### config.mk
export PLATFORM = asap7
export DESIGN_NAME = alu_result_select
export DESIGN_NICKNAME = d
export VERILOG_FILES = /design/src/rtl/alu_result_select.sv
export SDC_FILE = /design/constraint.sdc
export NUM_CORES = 1
export LEC_CHECK = 0
export ABC_AREA = 1
export BUFFER_PORTS_ARGS = -buffer_cell BUFx2_ASAP7_75t_R
export CAP_MARGIN = 20
export CORE_MARGIN = 2
export CORE_UTILIZATION = 51
export CORNER = TC
export DETAILED_ROUTE_END_ITERATION = 7
export GPL_ROUTABILITY_DRIVEN = 0
export MAX_ROUTING_LAYER = M5
export PLACE_DENSITY = 0.78
export SYNTH_ARGS = -nofsm -noshare
export SYNTH_HDL_FRONTEND = slang
export SYNTH_SLANG_ARGS = --single-unit
### constraint.sdc
# times in ps, capacitances in fF
create_clock -name clk -period 245 [get_ports clk]
set_clock_uncertainty 15 [all_clocks]
set_input_delay 36.75 -clock clk [delete_from_list [all_inputs] [get_ports clk]]
set_output_delay 36.75 -clock clk [all_outputs]
set_load 0.5 [all_outputs]
### src/rtl/alu_result_select.sv
// alu_result_select: picks one of M N-bit candidate results by channel index
// and buffers it in a two-entry skid stage (output register + skid register)
// with a valid/ready handshake on both sides.
// Index values >= M yield a zero result tagged with out_err.
// Optional feature macro ALU_RESULT_ZERO_FLAG_EN: when defined, each stored
// entry carries a zero flag (result == 0). When undefined, out_zero is tied
// low and no zero-detect logic is built.
module alu_result_select #(
  parameter  int N  = 4,
  parameter  int M  = 10,
  localparam int SW = $clog2(M)
) (
  input  logic                clk,
  input  logic                rst_n,
  input  logic [M-1:0][N-1:0] in_data,
  input  logic [SW-1:0]       in_sel,
  input  logic                in_valid,
  output logic                in_ready,
  output logic [N-1:0]        out_data,
  output logic                out_zero,
  output logic                out_err,
  output logic                out_valid,
  input  logic                out_ready
);

  // The channel count widened by one bit so that it can be compared against
  // in_sel even when M is a power of two.
  localparam logic [SW:0] M_LIM = (SW+1)'(M);

  typedef enum logic [1:0] {
    ST_EMPTY = 2'd0,
    ST_ONE   = 2'd1,
    ST_TWO   = 2'd2
  } state_e;

  state_e      state_q;
  logic        out_valid_q;
  logic        in_ready_q;

  logic [N-1:0] or_data_q, or_data_d;
  logic         or_err_q,  or_err_d;
  logic [N-1:0] sr_data_q, sr_data_d;
  logic         sr_err_q,  sr_err_d;

  logic [N-1:0] cap_data;
  logic         cap_err;

  logic accept;
  logic pop;
  logic load_or;
  logic load_sr;
  logic shift_sr;

  // Select the candidate named by in_sel. An out-of-range index matches no
  // channel, so the default of zero is what gets captured.
  // NOTE: every signal written in always_comb gets a default first; a path that leaves it unassigned would infer a latch.
  always_comb begin
    cap_data = '0;
    for (int i = 0; i < M; i++) begin
      if (in_sel == SW'(i)) cap_data = in_data[i];
    end
  end

  assign cap_err = ({1'b0, in_sel} >= M_LIM);

  // Handshake events and the datapath moves they cause in each state.
  assign accept   = in_valid && in_ready_q;
  assign pop      = out_valid_q && out_ready;
  assign load_or  = accept && ((state_q == ST_EMPTY) || ((state_q == ST_ONE) && pop));
  assign load_sr  = accept && (state_q == ST_ONE) && !pop;
  assign shift_sr = pop && (state_q == ST_TWO);

  // Control FSM: occupancy state with registered out_valid / in_ready.
  // NOTE: sequential state is updated with non-blocking assignments only, so every flop samples pre-edge values.
  always_ff @(posedge clk) begin
    if (!rst_n) begin
      state_q     <= ST_EMPTY;
      out_valid_q <= 1'b0;
      in_ready_q  <= 1'b1;
    end else begin
      case (state_q)
        ST_EMPTY: begin
          if (accept) begin
            state_q     <= ST_ONE;
            out_valid_q <= 1'b1;
            in_ready_q  <= 1'b1;
          end
        end
        ST_ONE: begin
          if (accept && !pop) begin
            state_q     <= ST_TWO;
            out_valid_q <= 1'b1;
            in_ready_q  <= 1'b0;
          end else if (pop && !accept) begin
            state_q     <= ST_EMPTY;
            out_valid_q <= 1'b0;
            in_ready_q  <= 1'b1;
          end
        end
        ST_TWO: begin
          if (pop) begin
            state_q     <= ST_ONE;
            out_valid_q <= 1'b1;
            in_ready_q  <= 1'b1;
          end
        end
        default: begin
          state_q     <= ST_EMPTY;
          out_valid_q <= 1'b0;
          in_ready_q  <= 1'b1;
        end
      endcase
    end
  end

  // Next contents of the output and skid registers; everything holds unless
  // the FSM moves an entry in.
  always_comb begin
    or_data_d = or_data_q;
    or_err_d  = or_err_q;
    sr_data_d = sr_data_q;
    sr_err_d  = sr_err_q;
    if (load_or) begin
      or_data_d = cap_data;
      or_err_d  = cap_err;
    end else if (shift_sr) begin
      or_data_d = sr_data_q;
      or_err_d  = sr_err_q;
    end
    if (load_sr) begin
      sr_data_d = cap_data;
      sr_err_d  = cap_err;
    end
  end

  // Entry storage for the output and skid registers.
  // NOTE: data registers are reset too, because the outputs must read zero after reset and stale skid contents must never resurface.
  always_ff @(posedge clk) begin
    if (!rst_n) begin
      or_data_q <= '0;
      or_err_q  <= 1'b0;
      sr_data_q <= '0;
      sr_err_q  <= 1'b0;
    end else begin
      or_data_q <= or_data_d;
      or_err_q  <= or_err_d;
      sr_data_q <= sr_data_d;
      sr_err_q  <= sr_err_d;
    end
  end

`ifdef ALU_RESULT_ZERO_FLAG_EN
  logic cap_zero;
  logic or_zero_q, or_zero_d;
  logic sr_zero_q, sr_zero_d;

  // Error entries carry zero data, so they also raise the zero flag.
  assign cap_zero = (cap_data == '0);

  // Zero flag follows its entry through the same moves as the data.
  always_comb begin
    or_zero_d = or_zero_q;
    sr_zero_d = sr_zero_q;
    if (load_or)       or_zero_d = cap_zero;
    else if (shift_sr) or_zero_d = sr_zero_q;
    if (load_sr)       sr_zero_d = cap_zero;
  end

  // Zero flag storage alongside each entry.
  always_ff @(posedge clk) begin
    if (!rst_n) begin
      or_zero_q <= 1'b0;
      sr_zero_q <= 1'b0;
    end else begin
      or_zero_q <= or_zero_d;
      sr_zero_q <= sr_zero_d;
    end
  end

  assign out_zero = or_zero_q;
`else
  assign out_zero = 1'b0;
`endif

  assign in_ready  = in_ready_q;
  assign out_valid = out_valid_q;
  assign out_data  = or_data_q;
  assign out_err   = or_err_q;

endmodule

==> Word level (Yosys, flattened, before mapping) <==
Index checks and enable logic that the tools add are counted.
{ "op_classes": {"magnitude_cmp": 1, "n_eq_ne": 14, "muxes": 27, "reduce_logical": 16} }
{ "op_table": {"columns": ["operator", "n"], "rows": [
  ["2-to-1 mux 4 bit", 12],
  ["== test 4 x 3 -> 1 bit, second input constant", 4],
  ["logical AND 1 bit", 9],
  ["== test 4 x 2 -> 1 bit, second input constant", 2],
  ["== test 4 bit, second input constant", 2],
  ["2-to-1 mux 1 bit", 8],
  ["2-to-1 mux 2 bit", 4],
  ["one-hot mux 1 bit (3 select lines)", 2],
  ["one-hot mux 2 bit (3 select lines)", 1],
  ["== test 4 x 1 -> 1 bit, second input constant", 1],
  [">= comparator 4 bit, second input constant", 1],
  ["logical NOT 4 bit", 1],
  ["!= test 2 bit, second input constant", 2],
  ["!= test 3 x 1 -> 1 bit, second input constant", 1],
  ["AND reduction 3 bit", 1],
  ["== test 2 x 1 -> 1 bit, second input constant", 1],
  ["== test 2 bit, second input constant", 1],
  ["logical NOT 1 bit", 2],
  ["logical NOT 2 bit", 1],
  ["nonzero test 2 bit", 1],
  ["logical OR 1 bit", 1]
]} }
{ "totals": {"regBits": 14, "out_inout_bits": 8} }

==> Depth between registers and ports, before layout <==
Gate-level depths: netlist (run 1).
{ "depth": {"depth_word": 12, "depth_mapped": 9} }

==> Worst setup path before layout (run 1) <==
OpenSTA, ideal clock, no wires.
{ "synth_path": {"path_type": "flip-flop to flip-flop", "start": "register state_q[0]", "end": "register or_err_q (netlist: out_err)", "arrival_time_ps": 203.5, "required_ps": 212.6, "slack_ps": 9.0, "stages_incl_launch_ff": 7, "n_path_buf": 0, "cell_sequence": "DFFHQNx1 INVx1 NAND2x2 NAND2x2 NAND2x2 OA21x2 OA21x2"} }
{ "synth_via": {"elab_chain_cells": 5, "word_cells_on_any_way": 9, "classes_between": "eq/ne (2); mux (1); reduce/logical (6)"} }
{ "synth_lines": {"columns": ["element", "line", "rtl"], "rows": [
  ["from (decl)", "36", "state_e state_q;"],
  ["from (signal assigned)", "77", "state_q <= ST_EMPTY;"],
  ["from (signal assigned)", "84", "state_q <= ST_ONE;"],
  ["from (signal assigned)", "91", "state_q <= ST_TWO;"],
  ["== test 2 x 1 -> 1 bit", "69", "assign load_or = accept && ((state_q == ST_EMPTY) || ((state_q == ST_ONE) && pop));"],
  ["logical AND 1 bit", "69", null],
  ["logical OR 1 bit", "69", null],
  ["logical AND 1 bit", "69", null],
  ["2-to-1 mux 1 bit / nonzero test 2 bit (equally long branches)", null, null],
  ["to (signal assigned)", "146", "or_err_q <= or_err_d;"],
  ["to (decl)", "41", "logic or_err_q, or_err_d;"]
]} }
Several ways; a longest one is shown, not always the timed one.
A chain may end at the register's enable or synchronous reset.

==> Final worst setup path (run 1) <==
{ "layout_path": {"start": "register out_valid_q (netlist: out_valid)", "end": "register or_err_q (netlist: out_err)"} }
{ "layout_via": {"elab_chain_cells": 5, "word_cells_on_any_way": 7, "classes_between": "mux (1); reduce/logical (6)"} }
{ "layout_lines": {"columns": ["element", "line", "rtl"], "rows": [
  ["from (decl)", "37", "logic out_valid_q;"],
  ["from (signal assigned)", "78", "out_valid_q <= 1'b0;"],
  ["from (signal assigned)", "85", "out_valid_q <= 1'b1;"],
  ["from (signal assigned)", "92", "out_valid_q <= 1'b1;"],
  ["logical AND 1 bit *", "68", "assign pop = out_valid_q && out_ready;"],
  ["logical AND 1 bit", "69", null],
  ["logical OR 1 bit", "69", null],
  ["logical AND 1 bit", "69", null],
  ["2-to-1 mux 1 bit / nonzero test 2 bit (equally long branches)", null, null]
]} }
Mark *: on every way between the ends. The rest lies on a longest branch, timed or not.

==> results.ini, run 1 <==
[sta]
final-max-slew-violation-count = 0
fmax_ghz = 4.218
setup_viol = 0
tightest_slew_ps = 62.28
maxSlewHeadroom_pct = 80.54
fin_crit_sh_pct = 96.77
fin_crit_ps = 237.1
hold_violations = 0
tns_ps = 0
rsz0062_at_grt = no

[detailed_routing]
wl_per_cell_um = 1.770
drt_iter0_markers = 15
drc = 0
m2_length_um = 173
m3_length_um = 204
avgViaCountPerCell = 6.078
firstDrtPassIters = 3
route.vias.total = 1641
wl_m4_um = 48
postRouteWirelength_um = 478
ant_nets = 0

[critical_path]
crit_fanout = 10
end_kind = flip-flop
critical_path_arrival_ps = 255
crit_top_cell = NAND2x2
crit_path_top_delay_cell = DFFHQNx1
cpPeakStageDelay_ps = 57
worstPathCellList = INVx2 > NAND2x2 > NAND2x2 > NAND2x2 > NAND2x2 > OA21x2 > OA21x2
critPathKind = reg2reg
critical_path.startpoint_type = flip-flop
critPathRequiredTime_ps = 263

[cts]
cts_hold_buf = 0
cts_resized = 0
htreeDepth = 1
clock_latency_ps = 43
path_clk_slew_ps = 25
cts_sinks = 14
cts_tree = done
postCtsSetupBuffers = 0
cts_buffers = 3
cts-root-buf = BUFx2
cts_buffer_depth = 2

[pwr]
p_leak_nw = 22.38
max-vdd-ir-drop_v = 0.002437
power_density_nw_per_um2 = 9502

[yosys]
avgSynthCellArea_um2 = 0.1255
synth.distinct_cells = 24
synthTopCellsByArea = DFFHQNx1 20%, AOI21x1 13%, NAND3x1 13%
syn-instance-count = 162
synth_area_leader_cell = DFFHQNx1
synth_top_area_share_pct = 20.07
ys_ff_latch = 14
syn_area_um2 = 20.34
ys_warn_count = 1
synth_seq_area_share_pct = 20.07
syn_nets = 210

[run_status]
outcome = finished, final reports clean

[global_route]
grt_max_degree = 11
grt_use_total_pct = 7.165
grt_pass1_wl_um = 774
grt_pass1_vias = 1678
overflow = 0

[floorplanning]
die_w_um = 10.32
die_y_um = 10.32
die_area_um2 = 106.4
core_um2 = 36.89
ios = 56
start_util_pct = 55.14
num_rows = 22

[cells_and_area]
diodes = 0
fin_area_um2 = 26.27
n_fill_cell = 200
num-nets-final = 275
area_growth_pct = 29.18
layout-drive-gt1-share_pct = 47.79

[flow_run]
drv_cap = 0

[min_path]
min_path_type = in2reg

[placement]
postPlaceCellArea_um2 = 25.94
hpwl_um = 436.1
portBuffers = 54

-- layout by cell type (no fill, tap or decap), types with 3 or more instances in the layout --
cell type / synthesis / layout
AND3x1: 9 / 9
AND2x2: 3 / 3
NOR2x1: 11 / 11
INVx2: 9 / 9
NAND2x1: 10 / 10
NAND2x2: 9 / 9
BUFx2: 2 / 57
DFFHQNx1: 14 / 14
AOI21x1: 23 / 23
AO21x1: 8 / 8
OA21x2: 7 / 7
BUFx3: 0 / 9
INVx1: 9 / 9
NOR2x2: 6 / 6
NAND3x1: 16 / 16
OAI21x1: 14 / 14
-- routing by layer --
metal / up-vias / global-route usage, % / part of all wire (%)
M2: 843 / 10.93 / 36
M3: 95 / 10.09 / 43
M4: 30 / 2.415 / 10
M7: - / - / 0
M1: 673 / - / -
M5: 0 / 3.626 / 11
M6: 0 / - / 0
-- synth_stat cells --
library cell  count
AOI21x1          23
NAND3x1          16
DFFHQNx1         14
OAI21x1          14
NOR2x1           11
NAND2x1          10
AND3x1            9
INVx1             9
INVx2             9
NAND2x2           9
AO21x1            8
OA21x2            7
NOR2x2            6
AND2x2            3
AND3x4            2
AOI22x1           2
BUFx2             2
BUFx6f            2
AND2x4            1
BUFx12f           1
MAJx2             1
OR3x1             1
TIELOx1           1
XOR2x2            1
-- metrics by stage --
step | utilization (%) | setup WS (ps) | power, mW | hold slack [ps] | instances
after global routing | 71.23 | 2.549 | 0.2591 | 1.811 | 270
final | 71.23 | 7.914 | 0.2497 | 1.942 | 270
after CTS | 71.23 | 8.160 | 0.2508 | 1.792 | 270
after floorplan | - | 9.039 | 0.1767 | 38.44 | 162
after detailed placement | 70.32 | -1.065 | 0.2109 | 41.21 | 266
after global placement | 70.32 | 1.959 | 0.2086 | 39.74 | 266
-- cells by family (layout without fill, tap and decap cells) --
logic type / Yosys count / count (layout) / synth area share [%]
simple gates: 68 / 68 / 40.72
compound gates: 54 / 54 / 29.61
buf+inv: 23 / 87 / 7.957
flops: 14 / 14 / 20.07
fa+ha+maj: 1 / 1 / 0.6452
other cells: 1 / 1 / 0.2151
xor+xnor: 1 / 1 / 0.7885
-- worst paths after layout --
path                                        startpoint               endpoint  slack, ps  cells after the start
worst max-delay path            out_valid$_SDFFE_PN0P_   out_err$_SDFFE_PN0P_          8                      7
worst min-delay path                             rst_n  in_ready$_SDFFE_PN1P_          2                      2
worst max register to register  out_valid$_SDFFE_PN0P_   out_err$_SDFFE_PN0P_          8                      7
worst min register to register   sr_err_q$_SDFFE_PN0P_  sr_err_q$_SDFFE_PN0P_         40                      1
-- final cells by class --
class	count	area (µm²)	share of cell area (%)
flip-flops and latches	14	4.082	15.54
well taps	44	1.283	4.883
clock buffers	4	0.3353	1.276
tie cells	1	0.04374	0.1665
inverters	18	0.9185	3.496
repair buffers	65	5.016	19.09
multi-input cells	124	14.59	55.55
-- where the power goes --
group | total (mW) | internal, mW | switching (mW)
registers | 0.0896 | 0.0846 | 0.00496
clock network | 0.0423 | 0.0200 | 0.0223
logic | 0.118 | 0.0518 | 0.0659
-- critical path, delay by kind of cell (launching register included) --
family	cells	cell delay, ps
AO/OA/AOI/OAI	2	52
AND/OR/NAND/NOR	4	82
flip-flops	1	57
buffers and inverters	1	19
-- state kept, by name, indices dropped and copies added, names as in the netlist --
name       flops
out_data       4
sr_data_q      4
state_q        2
in_ready       1
out_err        1
out_valid      1
sr_err_q       1
Note: power is estimated with default switching activity, not from simulation.
==> inputs of run 2 (changes only) <==
==> constraint.sdc (replaced) <==
# times in ps, capacitances in fF
create_clock -name clk -period 245 [get_ports clk]
set_clock_uncertainty 15 [all_clocks]
set_input_delay 24.5 -clock clk [delete_from_list [all_inputs] [get_ports clk]]
set_output_delay 24.5 -clock clk [all_outputs]
set_load 0.5 [all_outputs]
==> run 2 against run 1 <==
  * Global-route usage shrank 0.20 points
  * Count of clock-buffer cells in the layout is the same
  * Sequential share of layout area grew 0.34 points
==> results.ini, run 2 (synthesized netlist as in run 1, its figures left out) <==
[run_status]
outcome = finished, final reports clean

[cells_and_area]
num-nets-final = 270
area_growth_pct = 26.38
final_cell_mix = 58 x BUFx2, 23 x AOI21x1, 16 x NAND3x1
diodes = 0
post-route-util_pct = 69.68
fin_area_um2 = 25.70
final_common_cell = BUFx2
layout-drive-gt1-share_pct = 46.61

[pwr]
pwr-share-clk_pct = 17.2
intPower_uw = 154.3
p_sw_share_pct = 37.36
power_density_nw_per_um2 = 9588
p_leak_nw = 21.49
max-vdd-ir-drop_v = 0.002777
seqPwrFrac_pct = 36.4
p_sw_uw = 92.09
combPwrFrac_pct = 46.4

[cts]
cts_buffers = 3
cts_sinks = 14
postCtsSetupBuffers = 0
clock_latency_ps = 43
cts_resized = 0
cts-root-buf = BUFx2
cts_tree = done
htreeDepth = 1
path_clk_slew_ps = 27
cts_buffer_depth = 2

[detailed_routing]
avgViaCountPerCell = 6.011
drc = 0
firstDrtPassIters = 3
route.vias.total = 1593
wl_per_cell_um = 1.777
drt_iter0_markers = 48
postRouteWirelength_um = 471
ant_nets = 0

[critical_path]
rrSetupSlack_ps = 9
critical_path_arrival_ps = 253
critPathRequiredTime_ps = 262
critPathKind = reg2reg
rr_worst_depth = 7
critical_path.startpoint_type = flip-flop
timing.rr.end = out_err$_SDFFE_PN0P_
reg2reg_from = out_valid$_SDFFE_PN0P_
crit_fanout = 10
end_kind = flip-flop

[sta]
fin_crit_sh_pct = 96.25
whs_ps = 4.521
maxSlewHeadroom_pct = 71.56
tightest_slew_ps = 91.02
final-max-slew-violation-count = 0
fmax_ghz = 4.241
setup_viol = 0
fin_crit_ps = 235.8
rsz0062_at_grt = no
hold_violations = 0
tns_ps = 0

[global_route]
grt_pass1_vias = 1633
overflow = 0
grt_pass1_wl_um = 752
grt_use_total_pct = 6.967
grt_max_degree = 16

[floorplanning]
die_y_um = 10.32
ios = 56
num_rows = 22
core_um2 = 36.89
start_util_pct = 55.14
die_area_um2 = 106.4
die_w_um = 10.32

[min_path]
min_path_type = in2reg
hp-start = rst_n
whs_endpoint = in_ready$_SDFFE_PN1P_
min_path_cells = 3

[placement]
portBuffers = 54
postPlaceCellArea_um2 = 25.30
hpwl_um = 422.9

[flow_run]
drv_cap = 0

[run 2: worst max-delay path, stage by stage, from the launching register on]
cell	delay (ps)
DFFHQNx1	56
INVx2	18
NAND2x2	15
NAND2x2	18
NAND2x2	17
NAND2x2	31
OA21x2	32
OA21x2	21
[run 2: layout make-up]
type | instances | area, µm²
tie cells | 1 | 0.04374
multi-input cells | 124 | 14.59
repair buffers | 60 | 4.447
inverters | 18 | 0.9185
fillers | 239 | 11.18
clock buffers | 4 | 0.3353
flip-flops and latches | 14 | 4.082
well taps | 44 | 1.283
[run 2: repair_timing]
item                                    in CTS  in global routing
hold endpoints to repair                     5                  0
hold buffers                                 1                  0
endpoints found under the setup margin       0                  0
[run 2: power groups by stage]
stage	clock, mW	combinational, mW	sequential (mW)
floorplan	0	0.0837	0.0930
global placement	0	0.114	0.0925
detailed placement	0	0.115	0.0926
CTS	0.0429	0.116	0.0896
global route	0.0455	0.120	0.0901
finish	0.0424	0.114	0.0896
[run 2: worst max path at each step]
stage	startpoint	end	slack (ps)	cells after the start
after global routing	out_valid$_SDFFE_PN0P_	out_err$_SDFFE_PN0P_	2	7
after CTS	out_valid$_SDFFE_PN0P_	out_err$_SDFFE_PN0P_	9	7
after global placement	in_sel[2]	sr_data_q[1]$_SDFFE_PN0P_	0.6	9
after detailed placement	in_sel[2]	sr_data_q[1]$_SDFFE_PN0P_	-2	9
after floorplan	state_q[0]$_SDFFE_PN0P_	out_err$_SDFFE_PN0P_	9	6
final	out_valid$_SDFFE_PN0P_	out_err$_SDFFE_PN0P_	9	7
[run 2: per-layer routing]
metal	global-route usage (%)	routed length, µm	vias to the layer above
M7	-	0	-
M6	-	0	0
M5	3.092	41	0
M4	2.860	53	30
M3	9.949	210	90
M2	10.40	165	810
M1	-	-	663
[run 2: through the flow]
step                power [mW]  setup slack [ps]  std cells
floorplan               0.1767             9.039        162
global placement        0.2062            0.6452        260
detailed placement      0.2078            -2.308        260
CTS                     0.2482             8.888        265
global route            0.2561             2.090        265
finish                  0.2465             9.199        265
==> inputs of run 3 (changes only) <==
--- a/config.mk
+++ b/config.mk
@@ -8,7 +8,7 @@
 export ABC_AREA = 1
 export BUFFER_PORTS_ARGS = -buffer_cell BUFx2_ASAP7_75t_R
 export CAP_MARGIN = 20
-export CORE_MARGIN = 2
+export CORE_MARGIN = 1.2
 export CORE_UTILIZATION = 51
 export CORNER = TC
 export DETAILED_ROUTE_END_ITERATION = 7
==> run 3 against run 2 <==
  * Critical path depth unchanged
  * Combinational power is essentially flat
  * Sequential cell count unchanged
  * Count of clock-buffer cells in the layout did not move
  * Non-clock buffer count up 2
  * Fmax is 1.1% higher
  * Clock power hardly changed
  * Sequential share of layout area shrank 0.18 points
  * Hold slack better by 1.7 ps
  * Final area rose by 1.1%
==> results.ini, run 3 (synthesized netlist as in run 1, its figures left out) <==
[run_status]
outcome = finished, final reports clean

[cts]
htreeDepth = 1
clock_latency_ps = 42
cts_resized = 0
cts_hold_buf = 1
postCtsSetupBuffers = 0
cts_buffer_depth = 2
cts_buffers = 3
path_clk_slew_ps = 25
cts_tree = done
cts-root-buf = BUFx2
cts_sinks = 14

[cells_and_area]
final_common_cell = BUFx2
layout-drive-gt1-share_pct = 47.09
diodes = 0
seq_area_um2 = 4.082
num-nets-final = 272
area_growth_pct = 27.81
multi_input_area_um2 = 14.59
n_fill_cell = 215
fin_cells = 267
final_cell_mix = 58 x BUFx2, 23 x AOI21x1, 16 x NAND3x1

[sta]
hold_violations = 0
tightest_slew_ps = 66.56
maxSlewHeadroom_pct = 79.20
fmax_ghz = 4.289
tns_ps = 0
setup_viol = 0
fin_crit_ps = 233.2
whs_ps = 6.245
final-max-slew-violation-count = 0
rsz0062_at_grt = no
fin_crit_sh_pct = 95.17

[pwr]
p_sw_uw = 92.93
seqPwrFrac_pct = 36.1
intPower_uw = 155.5
power_density_nw_per_um2 = 9556
pwr-share-clk_pct = 17.0
p_sw_share_pct = 37.41
combPwrFrac_pct = 46.8
max-vdd-ir-drop_v = 0.002838
p_leak_nw = 21.99
total_power_uw = 248.4

[critical_path]
timing.rr.end = out_err$_SDFFE_PN0P_
rrSetupSlack_ps = 12
critPathKind = reg2reg
critical_path_arrival_ps = 251
rr_worst_depth = 7
critPathRequiredTime_ps = 263
crit_top_cell = NAND2x2
end_kind = flip-flop
reg2reg_from = out_valid$_SDFFE_PN0P_
crit_buf_inv = 1
critical_path.startpoint_type = flip-flop
crit_path_top_delay_cell = DFFHQNx1
cp.depth = 7
worstPathCellList = INVx2 > NAND2x2 > NAND2x2 > NAND2x2 > NAND2x2 > OA21x2 > OA21x2
cpPeakStageDelay_ps = 56
crit_fanout = 10
cp_top_family = simple AND/OR/NAND/NOR gates

[floorplanning]
die_area_um2 = 75.95
num_rows = 22
ios = 56
core_um2 = 37.21
die_w_um = 8.715
die_y_um = 8.715
start_util_pct = 54.66

[min_path]
min_path_type = in2reg
whs_endpoint = in_ready$_SDFFE_PN1P_
min_path_cells = 3
hp-start = rst_n

[detailed_routing]
firstDrtPassIters = 3
drc = 0
route.vias.total = 1594
m2_length_um = 171
wl_m4_um = 36
ant_nets = 0
postRouteWirelength_um = 441
m3_length_um = 200
wl_per_cell_um = 1.652
avgViaCountPerCell = 5.970
drt_iter0_markers = 27

[global_route]
grt_pass1_wl_um = 726
overflow = 0
gr-usage-m2_pct = 15.29
grt_max_degree = 11
grt.busiest_layer = M2
grt_use_total_pct = 9.433
grt_pass1_vias = 1640
use_m4_pct = 2.396
grtUsagem3_pct = 14.05

[flow_run]
drv_cap = 0

[placement]
hpwl_um = 390.2
dpl.cell_count = 262
portBuffers = 54

## run 3: cell type report
cell class,count,share of cell area (%)
tie,1,0.1683
tap,44,4.936
multi-input combinational,124,56.14
sequential,14,15.70
inverter,18,3.533
clock buffer,4,1.290
timing repair buffer,62,18.23
## run 3: routing by layer
| layer | up-vias | share of wire [%] |
|---|---|---|
| M6 | 0 | 0 |
| M3 | 88 | 45 |
| M1 | 667 | - |
| M2 | 813 | 39 |
| M5 | 0 | 7.3 |
| M4 | 26 | 8.2 |
| M7 | - | 0 |
## run 3: power by group through the flow
stage	Clock, mW	Combinational [mW]	Sequential [mW]
2_1_floorplan	0	0.0837	0.0930
3_3_place_gp	0	0.114	0.0926
3_5_place_dp	0	0.116	0.0929
4_1_cts	0.0428	0.117	0.0898
5_1_grt	0.0448	0.122	0.0904
6_report	0.0423	0.116	0.0898
## run 3: how the worst max path moves through the flow
stage,startpoint,endpoint,slack [ps]
after floorplan,state_q[0]$_SDFFE_PN0P_,out_err$_SDFFE_PN0P_,9
after global placement,in_sel[3],sr_data_q[1]$_SDFFE_PN0P_,10
after detailed placement,in_sel[0],sr_data_q[1]$_SDFFE_PN0P_,7
after CTS,out_valid$_SDFFE_PN0P_,out_err$_SDFFE_PN0P_,12
after global routing,out_valid$_SDFFE_PN0P_,out_err$_SDFFE_PN0P_,4
final,out_valid$_SDFFE_PN0P_,out_err$_SDFFE_PN0P_,12
## run 3: worst min-delay path: cells and delay by family
family / cells / cell delay, ps
simple gates: 1 / 13
buf+inv: 2 / 41
## run 3: stage by stage
| step | instance area [µm²] | worst slack (ps) | utilization, % |
|---|---|---|---|
| after floorplan | 20.34 | 9.039 | - |
| after global placement | 25.59 | 9.527 | 68.77 |
| after detailed placement | 25.59 | 6.987 | 68.77 |
| after CTS | 26.00 | 11.75 | 69.87 |
| after global routing | 26.00 | 4.490 | 69.87 |
| final | 26.00 | 11.82 | 69.87 |
